File: config.mk
export PLATFORM = ihp-sg13g2
export DESIGN_NAME = fetch_unit
export DESIGN_NICKNAME = d
export VERILOG_FILES = /design/src/rtl/cpu_pkg.sv /design/src/rtl/fetch_branch_calc.sv /design/src/rtl/fetch_unit.sv
export SDC_FILE = /design/constraint.sdc
export NUM_CORES = 1
export LEC_CHECK = 0
export BUFFER_PORTS_ARGS = -buffer_cell sg13g2_buf_2
export CAP_MARGIN = 20
export CORE_MARGIN = 20
export CORE_UTILIZATION = 62
export DETAILED_ROUTE_END_ITERATION = 8
export PLACE_DENSITY_LB_ADDON = 0.15
export SLEW_MARGIN = 20
export SYNTH_ARGS = -nofsm -noshare
export SYNTH_HDL_FRONTEND = slang
export SYNTH_SLANG_ARGS = --single-unit
export TNS_END_PERCENT = 1
File: constraint.sdc
create_clock -name i_clk -period 2.7 [get_ports i_clk]
set_input_delay 0.135 -clock i_clk [delete_from_list [all_inputs] [get_ports i_clk]]
set_output_delay 0.135 -clock i_clk [all_outputs]
set_load 0.01 [all_outputs]
File: src/rtl/cpu_pkg.sv
// Shared CPU definitions: opcodes, addressing modes, IR field positions and
// the fetch state encoding used by fetch_unit.
package cpu_pkg;

    localparam logic [3:0] OP_NOOP = 4'd0;
    localparam logic [3:0] OP_LOD  = 4'd1;
    localparam logic [3:0] OP_STR  = 4'd2;
    localparam logic [3:0] OP_BRA  = 4'd4;
    localparam logic [3:0] OP_BRR  = 4'd5;
    localparam logic [3:0] OP_BNE  = 4'd6;
    localparam logic [3:0] OP_ALU  = 4'd8;
    localparam logic [3:0] OP_HLT  = 4'd15;

    localparam logic [3:0] AM_IMM  = 4'd1;

    localparam int OPC_HI = 31;
    localparam int OPC_LO = 28;
    localparam int MM_HI  = 27;
    localparam int MM_LO  = 24;
    localparam int IMM_HI = 15;
    localparam int IMM_LO = 0;

    typedef enum logic [1:0] {
        ST_IDLE = 2'd0,
        ST_REQ  = 2'd1,
        ST_HALT = 2'd2
    } fetch_state_e;

    function automatic logic [3:0] ir_opcode(input logic [31:0] ir);
        return ir[OPC_HI:OPC_LO];
    endfunction

endpackage

File: src/rtl/fetch_branch_calc.sv
// Combinational branch resolver: decides whether the instruction in IR
// redirects the PC and computes the redirect target.
module fetch_branch_calc
    import cpu_pkg::*;
#(
    parameter int ADDR_W = 16
) (
    input  logic [3:0]        i_opcode,
    input  logic [3:0]        i_mm,
    input  logic [15:0]       i_imm,
    input  logic [3:0]        i_stat,
    input  logic [ADDR_W-1:0] i_pc,
    output logic              o_taken,
    output logic [ADDR_W-1:0] o_target
);

    localparam int EXT_W = (ADDR_W > 16) ? ADDR_W : 16;

    logic [EXT_W-1:0] w_imm_sext;
    logic [EXT_W-1:0] w_imm_zext;

    assign w_imm_sext = EXT_W'($signed(i_imm));
    assign w_imm_zext = EXT_W'(i_imm);

    // NOTE: every output gets a default first so no path through the case infers a latch.
    always_comb begin
        o_taken  = 1'b0;
        o_target = i_pc;
        case (i_opcode)
            OP_BRA: begin
                o_taken  = 1'b1;
                o_target = w_imm_zext[ADDR_W-1:0];
            end
            OP_BRR: begin
                // PC already points past the branch, so the base is PC-1.
                o_taken  = 1'b1;
                o_target = i_pc - ADDR_W'(1) + w_imm_sext[ADDR_W-1:0];
            end
            OP_BNE: begin
                o_taken  = |(i_stat & i_mm);
                o_target = w_imm_zext[ADDR_W-1:0];
            end
            default: begin
                o_taken  = 1'b0;
                o_target = i_pc;
            end
        endcase
    end

endmodule

File: src/rtl/fetch_unit.sv
// Instruction fetch stage: owns PC and IR, fetches over a req/ack port and
// applies branch redirects. Optional fetch timeout: define FETCH_TIMEOUT_EN.
module fetch_unit
    import cpu_pkg::*;
#(
    parameter int ADDR_W      = 16,
    parameter int RESET_PC    = 0,
    parameter int TIMEOUT_CYC = 15
) (
    input  logic              i_clk,
    input  logic              i_rst,
    input  logic              i_pc_write,
    input  logic              i_br_sel,
    input  logic              i_pc_sel,
    input  logic [3:0]        i_stat,
    output logic              o_imem_req,
    output logic [ADDR_W-1:0] o_imem_addr,
    input  logic              i_imem_ack,
    input  logic [31:0]       i_imem_data,
    output logic [3:0]        o_opcode,
    output logic [3:0]        o_mm,
    output logic [15:0]       o_imm,
    output logic [ADDR_W-1:0] o_pc,
    output logic              o_ir_valid,
    output logic              o_fetch_busy,
    output logic              o_halted,
    output logic              o_fetch_err
);

    fetch_state_e      r_state;
    logic [ADDR_W-1:0] r_pc;
    logic [31:0]       r_ir;
    logic              r_imem_req;
    logic              r_ir_valid;
    logic              r_busy;
    logic              r_halted;
    logic              r_pc_write_q;
    logic              r_pc_sel_q;
    logic              r_br_pend;
    logic              r_def_pend;
    logic              r_def_taken;
    logic [ADDR_W-1:0] r_def_target;

    logic              w_pc_write_edge;
    logic              w_branch_go;
    logic              w_taken;
    logic [ADDR_W-1:0] w_target;
    logic              w_unused_ir;

    assign w_pc_write_edge = i_pc_write & ~r_pc_write_q;
    assign w_branch_go     = i_pc_sel & ~r_pc_sel_q & r_br_pend;
    assign w_unused_ir     = ^r_ir[23:16];

    fetch_branch_calc #(
        .ADDR_W (ADDR_W)
    ) u_branch_calc (
        .i_opcode (r_ir[OPC_HI:OPC_LO]),
        .i_mm     (r_ir[MM_HI:MM_LO]),
        .i_imm    (r_ir[IMM_HI:IMM_LO]),
        .i_stat   (i_stat),
        .i_pc     (r_pc),
        .o_taken  (w_taken),
        .o_target (w_target)
    );

`ifdef FETCH_TIMEOUT_EN
    logic [3:0] r_wait;
    logic       r_err;
    assign o_fetch_err = r_err;
`else
    logic [3:0] w_unused_timeout;
    assign w_unused_timeout = 4'(TIMEOUT_CYC);
    assign o_fetch_err      = 1'b0;
`endif

    // NOTE: all state below updates with <= so every register sees pre-edge values.
    always_ff @(posedge i_clk or posedge i_rst) begin
        if (i_rst) begin
            r_state      <= ST_IDLE;
            r_pc         <= ADDR_W'(RESET_PC);
            r_ir         <= {OP_NOOP, 28'd0};
            r_imem_req   <= 1'b0;
            r_ir_valid   <= 1'b0;
            r_busy       <= 1'b0;
            r_halted     <= 1'b0;
            r_pc_write_q <= 1'b0;
            r_pc_sel_q   <= 1'b0;
            r_br_pend    <= 1'b0;
            r_def_pend   <= 1'b0;
            r_def_taken  <= 1'b0;
            r_def_target <= ADDR_W'(RESET_PC);
`ifdef FETCH_TIMEOUT_EN
            r_wait       <= 4'd0;
            r_err        <= 1'b0;
`endif
        end else begin
            r_pc_write_q <= i_pc_write;
            r_pc_sel_q   <= i_pc_sel;

            if (w_branch_go) r_br_pend <= 1'b0;
            if (i_br_sel)    r_br_pend <= 1'b1;

            // Outside REQ a redirect hits PC now; a recorded one lands after the fetch.
            if (r_state != ST_REQ) begin
                if (w_branch_go) begin
                    if (w_taken) r_pc <= w_target;
                end else if (r_def_pend && r_def_taken) begin
                    r_pc <= r_def_target;
                end
                r_def_pend <= 1'b0;
            end

            case (r_state)
                ST_IDLE: begin
                    if (w_pc_write_edge) begin
                        r_state    <= ST_REQ;
                        r_imem_req <= 1'b1;
                        r_busy     <= 1'b1;
                        r_ir_valid <= 1'b0;
`ifdef FETCH_TIMEOUT_EN
                        r_wait     <= 4'd0;
`endif
                    end
                end
                ST_REQ: begin
                    if (w_branch_go) begin
                        r_def_pend   <= 1'b1;
                        r_def_taken  <= w_taken;
                        r_def_target <= w_target;
                    end
                    if (i_imem_ack) begin
                        r_ir       <= i_imem_data;
                        r_pc       <= r_pc + ADDR_W'(1);
                        r_imem_req <= 1'b0;
                        r_busy     <= 1'b0;
                        r_ir_valid <= 1'b1;
                        if (ir_opcode(i_imem_data) == OP_HLT) begin
                            r_state  <= ST_HALT;
                            r_halted <= 1'b1;
                        end else begin
                            r_state  <= ST_IDLE;
                        end
                    end
`ifdef FETCH_TIMEOUT_EN
                    else if (r_wait == 4'(TIMEOUT_CYC - 1)) begin
                        r_ir       <= {OP_NOOP, 28'd0};
                        r_pc       <= r_pc + ADDR_W'(1);
                        r_err      <= 1'b1;
                        r_imem_req <= 1'b0;
                        r_busy     <= 1'b0;
                        r_ir_valid <= 1'b1;
                        r_state    <= ST_IDLE;
                    end else begin
                        r_wait <= r_wait + 4'd1;
                    end
`endif
                end
                ST_HALT: begin
                    r_state <= ST_HALT;
                end
                default: begin
                    r_state <= ST_IDLE;
                end
            endcase
        end
    end

    assign o_imem_req   = r_imem_req;
    assign o_imem_addr  = r_pc;
    assign o_pc         = r_pc;
    assign o_opcode     = r_ir[OPC_HI:OPC_LO];
    assign o_mm         = r_ir[MM_HI:MM_LO];
    assign o_imm        = r_ir[IMM_HI:IMM_LO];
    assign o_ir_valid   = r_ir_valid;
    assign o_fetch_busy = r_busy;
    assign o_halted     = r_halted;

endmodule
==> run_results.csv, run 1 <==
group,metric,value,unit
status,violations,"fanout limit",
worst_setup_path,cp.required,2.89,ns
sta,fin_crit_sh,84.3,%
synthesis,yosys_warnings,1,
synthesis,syn_nets,700,
detailed_routing,first_pass_iters,4,
sta,finClkSkew,0.00904,ns
die,die_y,162,um
synthesis,synth_area,0.00928,mm^2
power,switching_power,0.00207,W
min_path,min_path_type,"in -> reg",
power,p_leak,296,nW
detailed_routing,drt-initial-drc-count,383,
clock_network,htree_levels,4,
detailed_routing,wl_per_cell,27.0,um
synthesis,syn_inst,658,
power,p_sw_share,37.9,%
worst_setup_path,critical_path.endpoint_type,"flip-flop",
die,rows,31,
synthesis,ys_seq_area_share,34.8,%
final_layout,final_nets,820,
sta,period_minus_slack,2.28,ns
synthesis,yosysUniqueCellTypes,35,
power,peakVddDrop,7.48,mV
die,die-area,0.0264,mm^2
detailed_routing,drc_errors,0,
power,pwr-share-seq,37.1,%
sta,setup_viol,0,
sta,hold_viol,0,
final_layout,syn2layout_area_growth,14.7,%
final_layout,fillers,670,
worst_setup_path,critPathMaxStageDelay,0.25,ns
sta,maxSlewViolCount,0,
clock_network,cts_root_buf,"buf_4",
global_route,first_global_vias,4996,
sta,slew_headroom,83.7,%
sta,worst_pin_slew,0.407,ns
power,power_density,514,mW/mm^2
clock_network,cts_setup_buffers,0,
place,port-buffer-count,93,
power,pwr-share-comb,48.6,%
detailed_routing,vias_per_cell,6.58,
job,max-cap-violations,0,
synthesis,synth_most_common_cell,"o21ai_1",
sta,finalSetupTns,0,ns
worst_setup_path,critPathArrivalTime,2.47,ns
clock_network,numCtsBuffers,17,
global_route,grt_max_degree,17,
worst_setup_path,crit_buf_inv,1,
power,p_int,0.00340,W
synthesis,ys_seq_elements,66,
global_route,grt_pass1_wl,32500,um
place,routabilityCongestion,0.552,
detailed_routing,routed_wl,21300,um
synthesis,yosys-top-cells-count,"o21ai_1, dfrbpq_1, buf_1",
final_layout,layout-drive-gt1-share,15.2,%
detailed_routing,via_count,5198,
global_route,grt-ovfl-total,0,
min_path,hold_start,"i_imem_ack",
power,p_clk_share,14.2,%
global_route,antenna_found_initial,0,
die,n_tap_cell,0,
clock_network,clkTransAtPathRegs,0.03,ns
synthesis,ys_top_cells_by_area,"dfrbpq_1, mux2_1, o21ai_1",
clock_network,insertion_delay,0.33,ns
sta,drv_fanout,1,
synthesis,synth_flop_cell,"dfrbpq_1",
die,die_w,162,um
clock_network,cts_max_path_buffers,2,
place,dp_hpwl,16300,um
worst_setup_path,cp_slowest_cell,"nand4_1",
worst_setup_path,critPathLaunchType,"flip-flop",
worst_setup_path,cp_top_family,"simple AND/OR/NAND/NOR gates",
final_layout,insertedDiodeCount,0,
worst_setup_path,criticalPathCategory,"reg -> reg",
synthesis,synth_top_area_share,34.8,%
worst_setup_path,crit_fanout,6,
sta,fmax,439,MHz
synthesis,yosysTopAreaCell,"dfrbpq_1",
power,fin_total_pwr,0.00548,W
clock_network,tritoncts,"built",
clock_network,cts_sinks,66,
die,ios,103,
synthesis,syn_avg_cell_area,14.1,um^2
worst_setup_path,path_cells,"buf_1, xor2_1, nor2b_1, mux2_1, nand4_1, and4_1, a221oi_1, nand3b_1, nand3_1, mux2_1, a221oi_1",
worst_setup_path,timing.rr.start,"o_imem_addr[7]",
sta,rsz0062_at_grt,"no",
worst_setup_path,critPathLaunch,"o_imem_addr[7]",
detailed_routing,antenna_left,0,
global_route,grtUsageTotal,10.7,%
die,initial_core_util,65.0,%
status,outcome,"finished, violations left",
die,core_area,0.0143,mm^2
## power by group through the flow
stage / logic [W] / registers, W / clock network [W]
2_1_floorplan: 0.00207 / 0.00198 / 0
3_3_place_gp: 0.00250 / 0.00203 / 0
3_5_place_dp: 0.00259 / 0.00204 / 0
4_1_cts: 0.00263 / 0.00203 / 0.000781
5_1_grt: 0.00291 / 0.00207 / 0.000819
6_report: 0.00266 / 0.00203 / 0.000778
## worst reg2reg max path: cells and delay by family (launching register included)
| kind | cells | stage delay (ns) |
|---|---|---|
| buffers and inverters | 1 | 0.15 |
| multiplexers | 2 | 0.29 |
| AND/OR/NAND/NOR | 5 | 0.90 |
| AO/OA/AOI/OAI | 2 | 0.33 |
| XOR/XNOR | 1 | 0.24 |
| flip-flops | 1 | 0.23 |
## cell usage in the layout, fill, tap and decap left out, drive strengths merged, types with 23 or more instances in the layout
cell type,n
nand2,53
mux2,42
xnor2,23
nand2b,23
dlygate4sd3,27
inv,45
buf,170
nor2,54
o21ai,80
a21oi,41
dfrbpq,66
## flip-flops by register name, indices dropped and copies added (netlist names)
register      count
r_ir             24
o_imem_addr      16
r_def_target     16
r_state           2
o_fetch_busy      1
o_halted          1
o_ir_valid        1
r_br_pend         1
r_def_pend        1
r_def_taken       1
r_pc_sel_q        1
r_pc_write_q      1
## per-layer routing
layer,wire length [um],up-vias,GRT usage [%],part of all wire [%]
Metal2,11000,2390,27.9,52
Metal3,8860,252,15.8,42
Metal4,1400,6,0.730,6.6
Metal1,-,2550,-,-
Metal5,27,-,0,0.13
## final cells by class
type	instances	area, um^2	share of cell area (%)
multi-input cells	481	5050	47.5
clock inverters	14	76.2	0.715
flip-flops and latches	66	3230	30.4
inverters	31	169	1.58
tie cells	1	7.26	0.0681
repair buffers	180	1720	16.1
clock buffers	17	392	3.68
## metrics by stage
step / utilization, % / hold WS, ns / area (um^2) / std cells / setup WS (ns)
2_1_floorplan: - / 0.167 / 9280 / 658 / 0.889
3_3_place_gp: 68.2 / 0.233 / 9740 / 732 / 0.545
3_5_place_dp: 68.2 / 0.235 / 9740 / 732 / 0.463
4_1_cts: 74.0 / 0.000181 / 10600 / 785 / 0.446
5_1_grt: 74.6 / 0.0588 / 10700 / 790 / 0.262
6_report: 74.6 / 0.0507 / 10700 / 790 / 0.423
## path summary, 6_finish.rpt
kind | to | slack, ns | cells after the start
setup / recovery | o_imem_addr[14] | 0.42 | 11
hold / removal | o_imem_addr[1] | 0.05 | 3
setup reg to reg | o_imem_addr[14] | 0.42 | 11
hold reg to reg | r_def_target[7] | 0.29 | 2
max in group asynchronous | o_imem_addr[11] | 1.87 | 5
min in group asynchronous | r_ir[30] | 0.09 | 2
## timing repair
item	4_1_cts	5_1_grt
setup endpoints to repair	0	0
endpoints found under the hold margin	24	6
gates resized for setup	0	0
hold buffers	22	5
## logic make-up after synthesis
group	count (synthesis)	synth area share [%]
AOI/OAI and AO/OA	171	18.6
xor gates and xnor gates	38	5.94
buffers and inverters	110	10.7
DFF	66	34.8
muxes	42	8.25
other	1	0.0782
and+or+nand+nor	230	21.7
Note: power is estimated with default switching activity, not from simulation.
==> run 2, diff against run 1 <==
ABC_AREA = 1   (was not set)
CORE_UTILIZATION = 51   (was 62)
clock period = 1.8 ns   (was 2.7 ns; I/O delays follow)
==> run 2 against run 1 <==
  * The flow finishes with violations (fanout limit, setup timing)
  * Hold slack improved by 0.075 ns
  * First-iteration DRC count decreased by 32%
  * Cell count down 3.3%
  * Via count fell by 14%
  * Sequential share of layout area rose by 2.5 points
  * Core utilization fell by 5.9 points
  * Setup slack got worse by 0.53 ns
  * Global-route usage decreased by 1.3 points
  * Critical path type unchanged
  * Largest cell class unchanged
==> run_results.csv, run 2 <==
group,metric,value,unit
synthesis,ys_seq_elements,66,
global_route,antenna_found_initial,0,
worst_setup_path,cp.required,2.01,ns
clock_network,tritoncts,"built",
worst_setup_path,r2r_end,"o_imem_addr[14]",
clock_network,insertion_delay,0.34,ns
sta,hold_viol,0,
worst_setup_path,criticalPathCategory,"reg -> reg",
sta,maxSlewViolCount,0,
final_layout,top_register,"r_ir",
worst_setup_path,cp_common_cell,"nand2_2",
status,violations,"fanout limit, setup timing",
final_layout,layout-drive-gt1-share,20.8,%
power,power_density,783,mW/mm^2
detailed_routing,metal2Wirelength,9900,um
detailed_routing,via_count,4493,
final_layout,final_nets,794,
place,dp.cells,694,
worst_setup_path,crit_buf_inv,0,
sta,fin_crit_sh,106,%
worst_setup_path,crit_fanout,3,
global_route,grt-ovfl-total,0,
worst_setup_path,cp_top_family,"simple AND/OR/NAND/NOR gates",
final_layout,syn2layout_area_growth,27.4,%
min_path,min_path_type,"in -> async",
final_layout,largest_reg_flops,24,
die,die_y,163,um
synthesis,synth_most_common_cell,"inv_1",
final_layout,register_area,0.00324,mm^2
synthesis,yosysUniqueCellTypes,30,
global_route,grtUsageTotal,9.46,%
sta,finalSetupTns,-0.411,ns
place,routabilityCongestion,0.504,
clock_network,cts_max_path_buffers,2,
die,rows,31,
place,port-buffer-count,93,
sta,finClkSkew,0.00805,ns
clock_network,htree_levels,4,
synthesis,ys_top_cells_by_area,"dfrbpq_1, o21ai_1, nand2_1",
synthesis,yosysTopAreaCell,"dfrbpq_1",
clock_network,cts_root_buf,"buf_4",
sta,rsz0062_at_grt,"yes",
worst_setup_path,path_cells,"xnor2_1, nand2_2, o21ai_1, nand2_2, nand2_2, nand3_1, nand2_2, nand2_2, nand2_2, nand4_1, nand2_2, nand3_1, nand2_2, nand2_2, nand2_2, nand2_2, nand2_2, nand3_1, nand3_1, nand2_2, a21oi_2",
synthesis,yosys_warnings,1,
power,peakVddDrop,17.5,mV
clock_network,cts_sinks,66,
clock_network,clkTransAtPathRegs,0.03,ns
synthesis,ys_seq_area_share,41.7,%
synthesis,syn_inst,562,
die,initial_core_util,53.9,%
clock_network,numCtsBuffers,17,
final_layout,final_cells,764,
detailed_routing,drt-initial-drc-count,261,
detailed_routing,antenna_left,0,
detailed_routing,vias_per_cell,5.88,
power,fin_total_pwr,0.00774,W
power,p_leak,346,nW
detailed_routing,wl_metal3,7760,um
sta,fmax,523,MHz
global_route,grt_max_degree,17,
sta,setup_ws,-0.111,ns
place,placed_cell_area,0.00885,mm^2
sta,drv_fanout,1,
die,core_area,0.0144,mm^2
final_layout,stdcell_area,0.00988,mm^2
place,dp_hpwl,13800,um
detailed_routing,wl_per_cell,24.1,um
die,ios,103,
detailed_routing,routed_wl,18400,um
sta,period_minus_slack,1.91,ns
synthesis,syn_avg_cell_area,13.8,um^2
job,max-cap-violations,0,
synthesis,syn_nets,604,
die,die-area,0.0267,mm^2
synthesis,synth_flop_cell,"dfrbpq_1",
final_layout,insertedDiodeCount,0,
die,die_w,163,um
detailed_routing,drc_errors,0,
global_route,grt_pass1_wl,28800,um
place,dp_slack,-0.0717,ns
worst_setup_path,critPathMaxStageDelay,0.20,ns
final_layout,final_common_cell,"buf_2",
synthesis,synth_area,0.00776,mm^2
sta,worst_pin_slew,0.345,ns
worst_setup_path,reg2reg_depth,21,
worst_setup_path,critical_path.endpoint_type,"flip-flop",
worst_setup_path,ff2ff_setup_slack,-0.11,ns
worst_setup_path,critPathLaunchType,"flip-flop",
worst_setup_path,cp_slowest_cell,"dfrbpq_2",
detailed_routing,metal4_length,730,um
sta,setup_viol,8,
final_layout,layout_common_cells,"buf_2, buf_1, inv_1, nand2_1, dfrbpq_1",
sta,slew_headroom,86.3,%
detailed_routing,first_pass_iters,4,
final_layout,fillers,730,
worst_setup_path,timing.rr.start,"o_imem_addr[1]",
worst_setup_path,critPathArrivalTime,2.12,ns
synthesis,yosys-top-cells-count,"inv_1, dfrbpq_1, nand2_1",
synthesis,synth_top_area_share,41.7,%
status,outcome,"finished, violations left",
final_layout,multiInputGateArea,0.00378,mm^2
die,n_tap_cell,0,
global_route,first_global_vias,4473,
==> run 2: kinds of logic (layout without fill, tap and decap cells) <==
| group | after synthesis | in the layout | share of synthesized area (%) |
|---|---|---|---|
| other | 1 | 1 | 0.0936 |
| muxes | 17 | 17 | 3.98 |
| buffers and inverters | 112 | 314 | 9.71 |
| AOI/OAI and AO/OA | 144 | 144 | 18.1 |
| and+or+nand+nor | 193 | 193 | 21.0 |
| DFF | 66 | 66 | 41.7 |
| xor gates and xnor gates | 29 | 29 | 5.43 |
==> run 2: worst max path at each step <==
stage                   start         endpoint  slack (ns)  cells after the start
6_report       o_imem_addr[1]  o_imem_addr[14]       -0.11                     21
5_1_grt               r_ir[2]  o_imem_addr[13]       -0.28                     19
4_1_cts               r_ir[1]  o_imem_addr[13]       -0.07                     19
3_5_place_dp   o_imem_addr[0]  o_imem_addr[13]       -0.07                     20
3_3_place_gp   o_imem_addr[0]  o_imem_addr[13]       0.008                     20
2_1_floorplan  o_imem_addr[0]  o_imem_addr[13]        0.06                     20
==> run 2: metal layers <==
metal / part of all wire (%) / vias to the layer above / global-route usage, %
Metal2: 54 / 2058 / 24.4
Metal4: 4.0 / 0 / 0
Metal3: 42 / 148 / 14.6
Metal5: 0 / - / 0
Metal1: - / 2287 / -
==> run 2: area by class of cell <==
| type | instances | share of cell area [%] |
|---|---|---|
| multi-input combinational | 383 | 38.3 |
| sequential | 66 | 32.8 |
| timing repair buffer | 213 | 20.1 |
| inverter | 70 | 4.04 |
| clock buffer | 17 | 3.97 |
| clock inverter | 14 | 0.771 |
| tie | 1 | 0.0734 |
==> run 2: metrics by stage <==
stage,hold slack (ns),utilization (%)
floorplan,0.122,-
global placement,0.187,61.5
detailed placement,0.189,61.5
CTS,0.116,68.4
global route,0.122,68.6
finish,0.126,68.6
==> run 2: what timing repair did <==
item                                    CTS  global route
hold buffers                             28             0
gates resized for setup                   5             6
endpoints found under the setup margin    8            13
endpoints found under the hold margin    31             0
setup buffers                             9             2
pin swaps                                 8             6
==> run 2: where the power goes <==
| group | internal, W | switching, W |
|---|---|---|
| Combinational | 0.00152 | 0.00201 |
| Clock | 0.000693 | 0.000461 |
| Sequential | 0.00272 | 0.000329 |
| Total | 0.00494 | 0.00280 |
==> run 3, diff against run 2 <==
CORE_MARGIN = not set   (was 20)
PLACE_DENSITY = 0.87   (was not set)
PLACE_DENSITY_LB_ADDON = not set   (was 0.15)
SKIP_LAST_GASP = 1   (was not set)
==> run 3 against run 2 <==
  * The run still ends with fanout limit, setup timing unresolved
  * Via count rose by 4.5%
  * Hold slack got worse by 0.055 ns
  * Setup slack got worse by 0.034 ns
  * Combinational power rose by 6%
  * Sequential share of layout area fell by 0.53 points
  * Sequential cell count did not move
  * Cell count rose by 3.0%
  * Total power rose by 2.3%
  * Global-route usage rose by 0.70 points
  * Design area rose by 1.6%
  * Core utilization fell by 1.1 points
  * Largest cell class unchanged
==> run_results.csv, run 3 (synthesis gave the netlist of run 2 again) <==
group,metric,value,unit
detailed_routing,first_pass_iters,5,
final_layout,top_register,"r_ir",
power,p_clk_share,14.3,%
die,n_tap_cell,0,
clock_network,cts_sinks,66,
final_layout,fillers,714,
power,power_density,787,mW/mm^2
worst_setup_path,critPathLaunchType,"flip-flop",
detailed_routing,drc_errors,0,
place,port-buffer-count,93,
power,peakVddDrop,15.1,mV
detailed_routing,wl_per_cell,23.6,um
worst_setup_path,critPathMaxStageDelay,0.21,ns
detailed_routing,metal4_length,1420,um
detailed_routing,antenna_left,0,
status,violations,"fanout limit, setup timing",
worst_setup_path,ff2ff_setup_slack,-0.14,ns
status,outcome,"finished, violations left",
place,dp_hpwl,13700,um
worst_setup_path,cp.required,2.01,ns
final_layout,syn2layout_area_growth,29.5,%
detailed_routing,wl_metal3,7560,um
clock_network,tritoncts,"built",
clock_network,cts_root_buf,"buf_4",
worst_setup_path,critPathArrivalTime,2.16,ns
sta,hold_viol,0,
sta,slew_headroom,87.8,%
power,pwr-share-seq,38.5,%
die,ios,103,
die,rows,32,
sta,setup_viol,10,
clock_network,cts_max_path_buffers,2,
min_path,min_path_type,"in -> async",
worst_setup_path,reg2reg_depth,20,
sta,fin_crit_sh,108,%
global_route,grt_pass1_wl,28900,um
die,die-area,0.0251,mm^2
global_route,antenna_found_initial,0,
sta,drv_fanout,1,
global_route,grt-ovfl-total,0,
sta,finClkSkew,0.00382,ns
die,die_y,158,um
worst_setup_path,cp_common_cell,"nand2_2",
place,placed_cell_area,0.00876,mm^2
detailed_routing,vias_per_cell,5.97,
final_layout,final_cells,787,
final_layout,final_common_cell,"buf_1",
clock_network,htree_levels,4,
place,dp.cells,683,
final_layout,largest_reg_flops,24,
clock_network,insertion_delay,0.33,ns
worst_setup_path,criticalPathCategory,"reg -> reg",
global_route,grt_max_degree,17,
job,max-cap-violations,0,
worst_setup_path,crit_fanout,4,
final_layout,layout_common_cells,"buf_1, buf_2, inv_1, nand2_1, dfrbpq_1",
detailed_routing,via_count,4697,
clock_network,clkTransAtPathRegs,0.03,ns
power,p_int,0.00503,W
worst_setup_path,path_cells,"xnor2_1, buf_1, nand2_2, o21ai_1, nand2_2, nand2_2, nand2_2, nand2_2, nand2_2, nand2_2, nand4_1, nand2_2, nand3_1, nand2_2, nand3_1, nand3_1, nand2_1, o21ai_1, o21ai_1, a21oi_2",
final_layout,insertedDiodeCount,0,
place,routabilityCongestion,0.559,
sta,fmax,514,MHz
detailed_routing,routed_wl,18600,um
sta,worst_pin_slew,0.306,ns
final_layout,final_nets,817,
final_layout,stdcell_area,0.0100,mm^2
detailed_routing,drt-initial-drc-count,446,
sta,setup_ws,-0.145,ns
global_route,grtUsageTotal,10.2,%
sta,period_minus_slack,1.94,ns
sta,rsz0062_at_grt,"yes",
power,switching_power,0.00288,W
worst_setup_path,timing.rr.start,"o_imem_addr[2]",
final_layout,layout-drive-gt1-share,19.7,%
global_route,first_global_vias,4472,
clock_network,numCtsBuffers,17,
power,pwr-share-comb,47.1,%
sta,maxSlewViolCount,0,
die,die_w,158,um
power,p_sw_share,36.4,%
power,p_leak,376,nW
die,core_area,0.0149,mm^2
die,initial_core_util,52.2,%
worst_setup_path,critical_path.endpoint_type,"flip-flop",
final_layout,post-route-util,67.6,%
detailed_routing,metal2Wirelength,9570,um
worst_setup_path,r2r_end,"o_imem_addr[13]",
worst_setup_path,cp_slowest_cell,"dfrbpq_2",
[run 3: cell types whose count changed in the layout (fill, tap and decap cells not counted), sizes merged]
| cell | delta |
|---|---|
| buf | +23 |
[run 3: cell type report]
type / instances / area, um^2 / area share [%]
Tie cell: 1 / 7.26 / 0.0723
Inverter: 70 / 399 / 3.97
Clock buffer: 17 / 392 / 3.90
Timing Repair Buffer: 236 / 2140 / 21.4
Clock inverter: 14 / 76.2 / 0.759
Multi-Input combinational cell: 383 / 3780 / 37.7
Sequential cell: 66 / 3240 / 32.3
[run 3: per-layer routing]
metal,track usage [%],vias to the layer above,share of wire [%]
Metal2,26.8,2113,51
Metal3,14.7,249,41
Metal4,0.531,5,7.7
Metal5,0,-,0.23
Metal1,-,2330,-
[run 3: stage by stage]
step | hold slack, ns | TNS [ns] | setup WS (ns) | total power, W
after floorplan | 0.122 | 0 | 0.0635 | 0.00523
after global placement | 0.188 | 0 | 0.0113 | 0.00610
after detailed placement | 0.188 | -0.330 | -0.0963 | 0.00628
after CTS | 0.0773 | -0.166 | -0.0337 | 0.00771
after global routing | 0.0689 | -3.09 | -0.283 | 0.00843
final | 0.0710 | -0.868 | -0.145 | 0.00791
[run 3: worst max-delay path: cells and delay by family (launching register included)]
kind	cells	cell delay, ns
AO/OA/AOI/OAI	4	0.42
XOR/XNOR	1	0.13
buffers and inverters	1	0.11
flip-flops	1	0.21
AND/OR/NAND/NOR	14	0.98
[run 3: repair_timing]
item	CTS	global route
endpoints found under the hold margin	30	0
gates resized for setup	6	6
pin swaps	13	12
setup endpoints to repair	6	17
gates cloned	0	0
setup buffers	39	12
hold buffers	28	0
[run 3: power by group through the flow]
stage	Clock [W]	Sequential, W	Combinational [W]
floorplan	0	0.00307	0.00216
global placement	0	0.00303	0.00307
detailed placement	0	0.00306	0.00322
CTS	0.00114	0.00305	0.00353
global route	0.00121	0.00311	0.00411
finish	0.00113	0.00305	0.00373
[run 3: how the worst max path moves through the flow]
stage               slack, ns         endpoint  cells after the start            from
finish                  -0.14  o_imem_addr[13]                     20  o_imem_addr[2]
detailed placement       -0.1  o_imem_addr[13]                     19  o_imem_addr[1]
global placement         0.01  o_imem_addr[13]                     20  o_imem_addr[0]
floorplan                0.06  o_imem_addr[13]                     20  o_imem_addr[0]
CTS                     -0.03  o_imem_addr[13]                     19  o_imem_addr[2]
global route            -0.28  o_imem_addr[14]                     23  o_imem_addr[2]
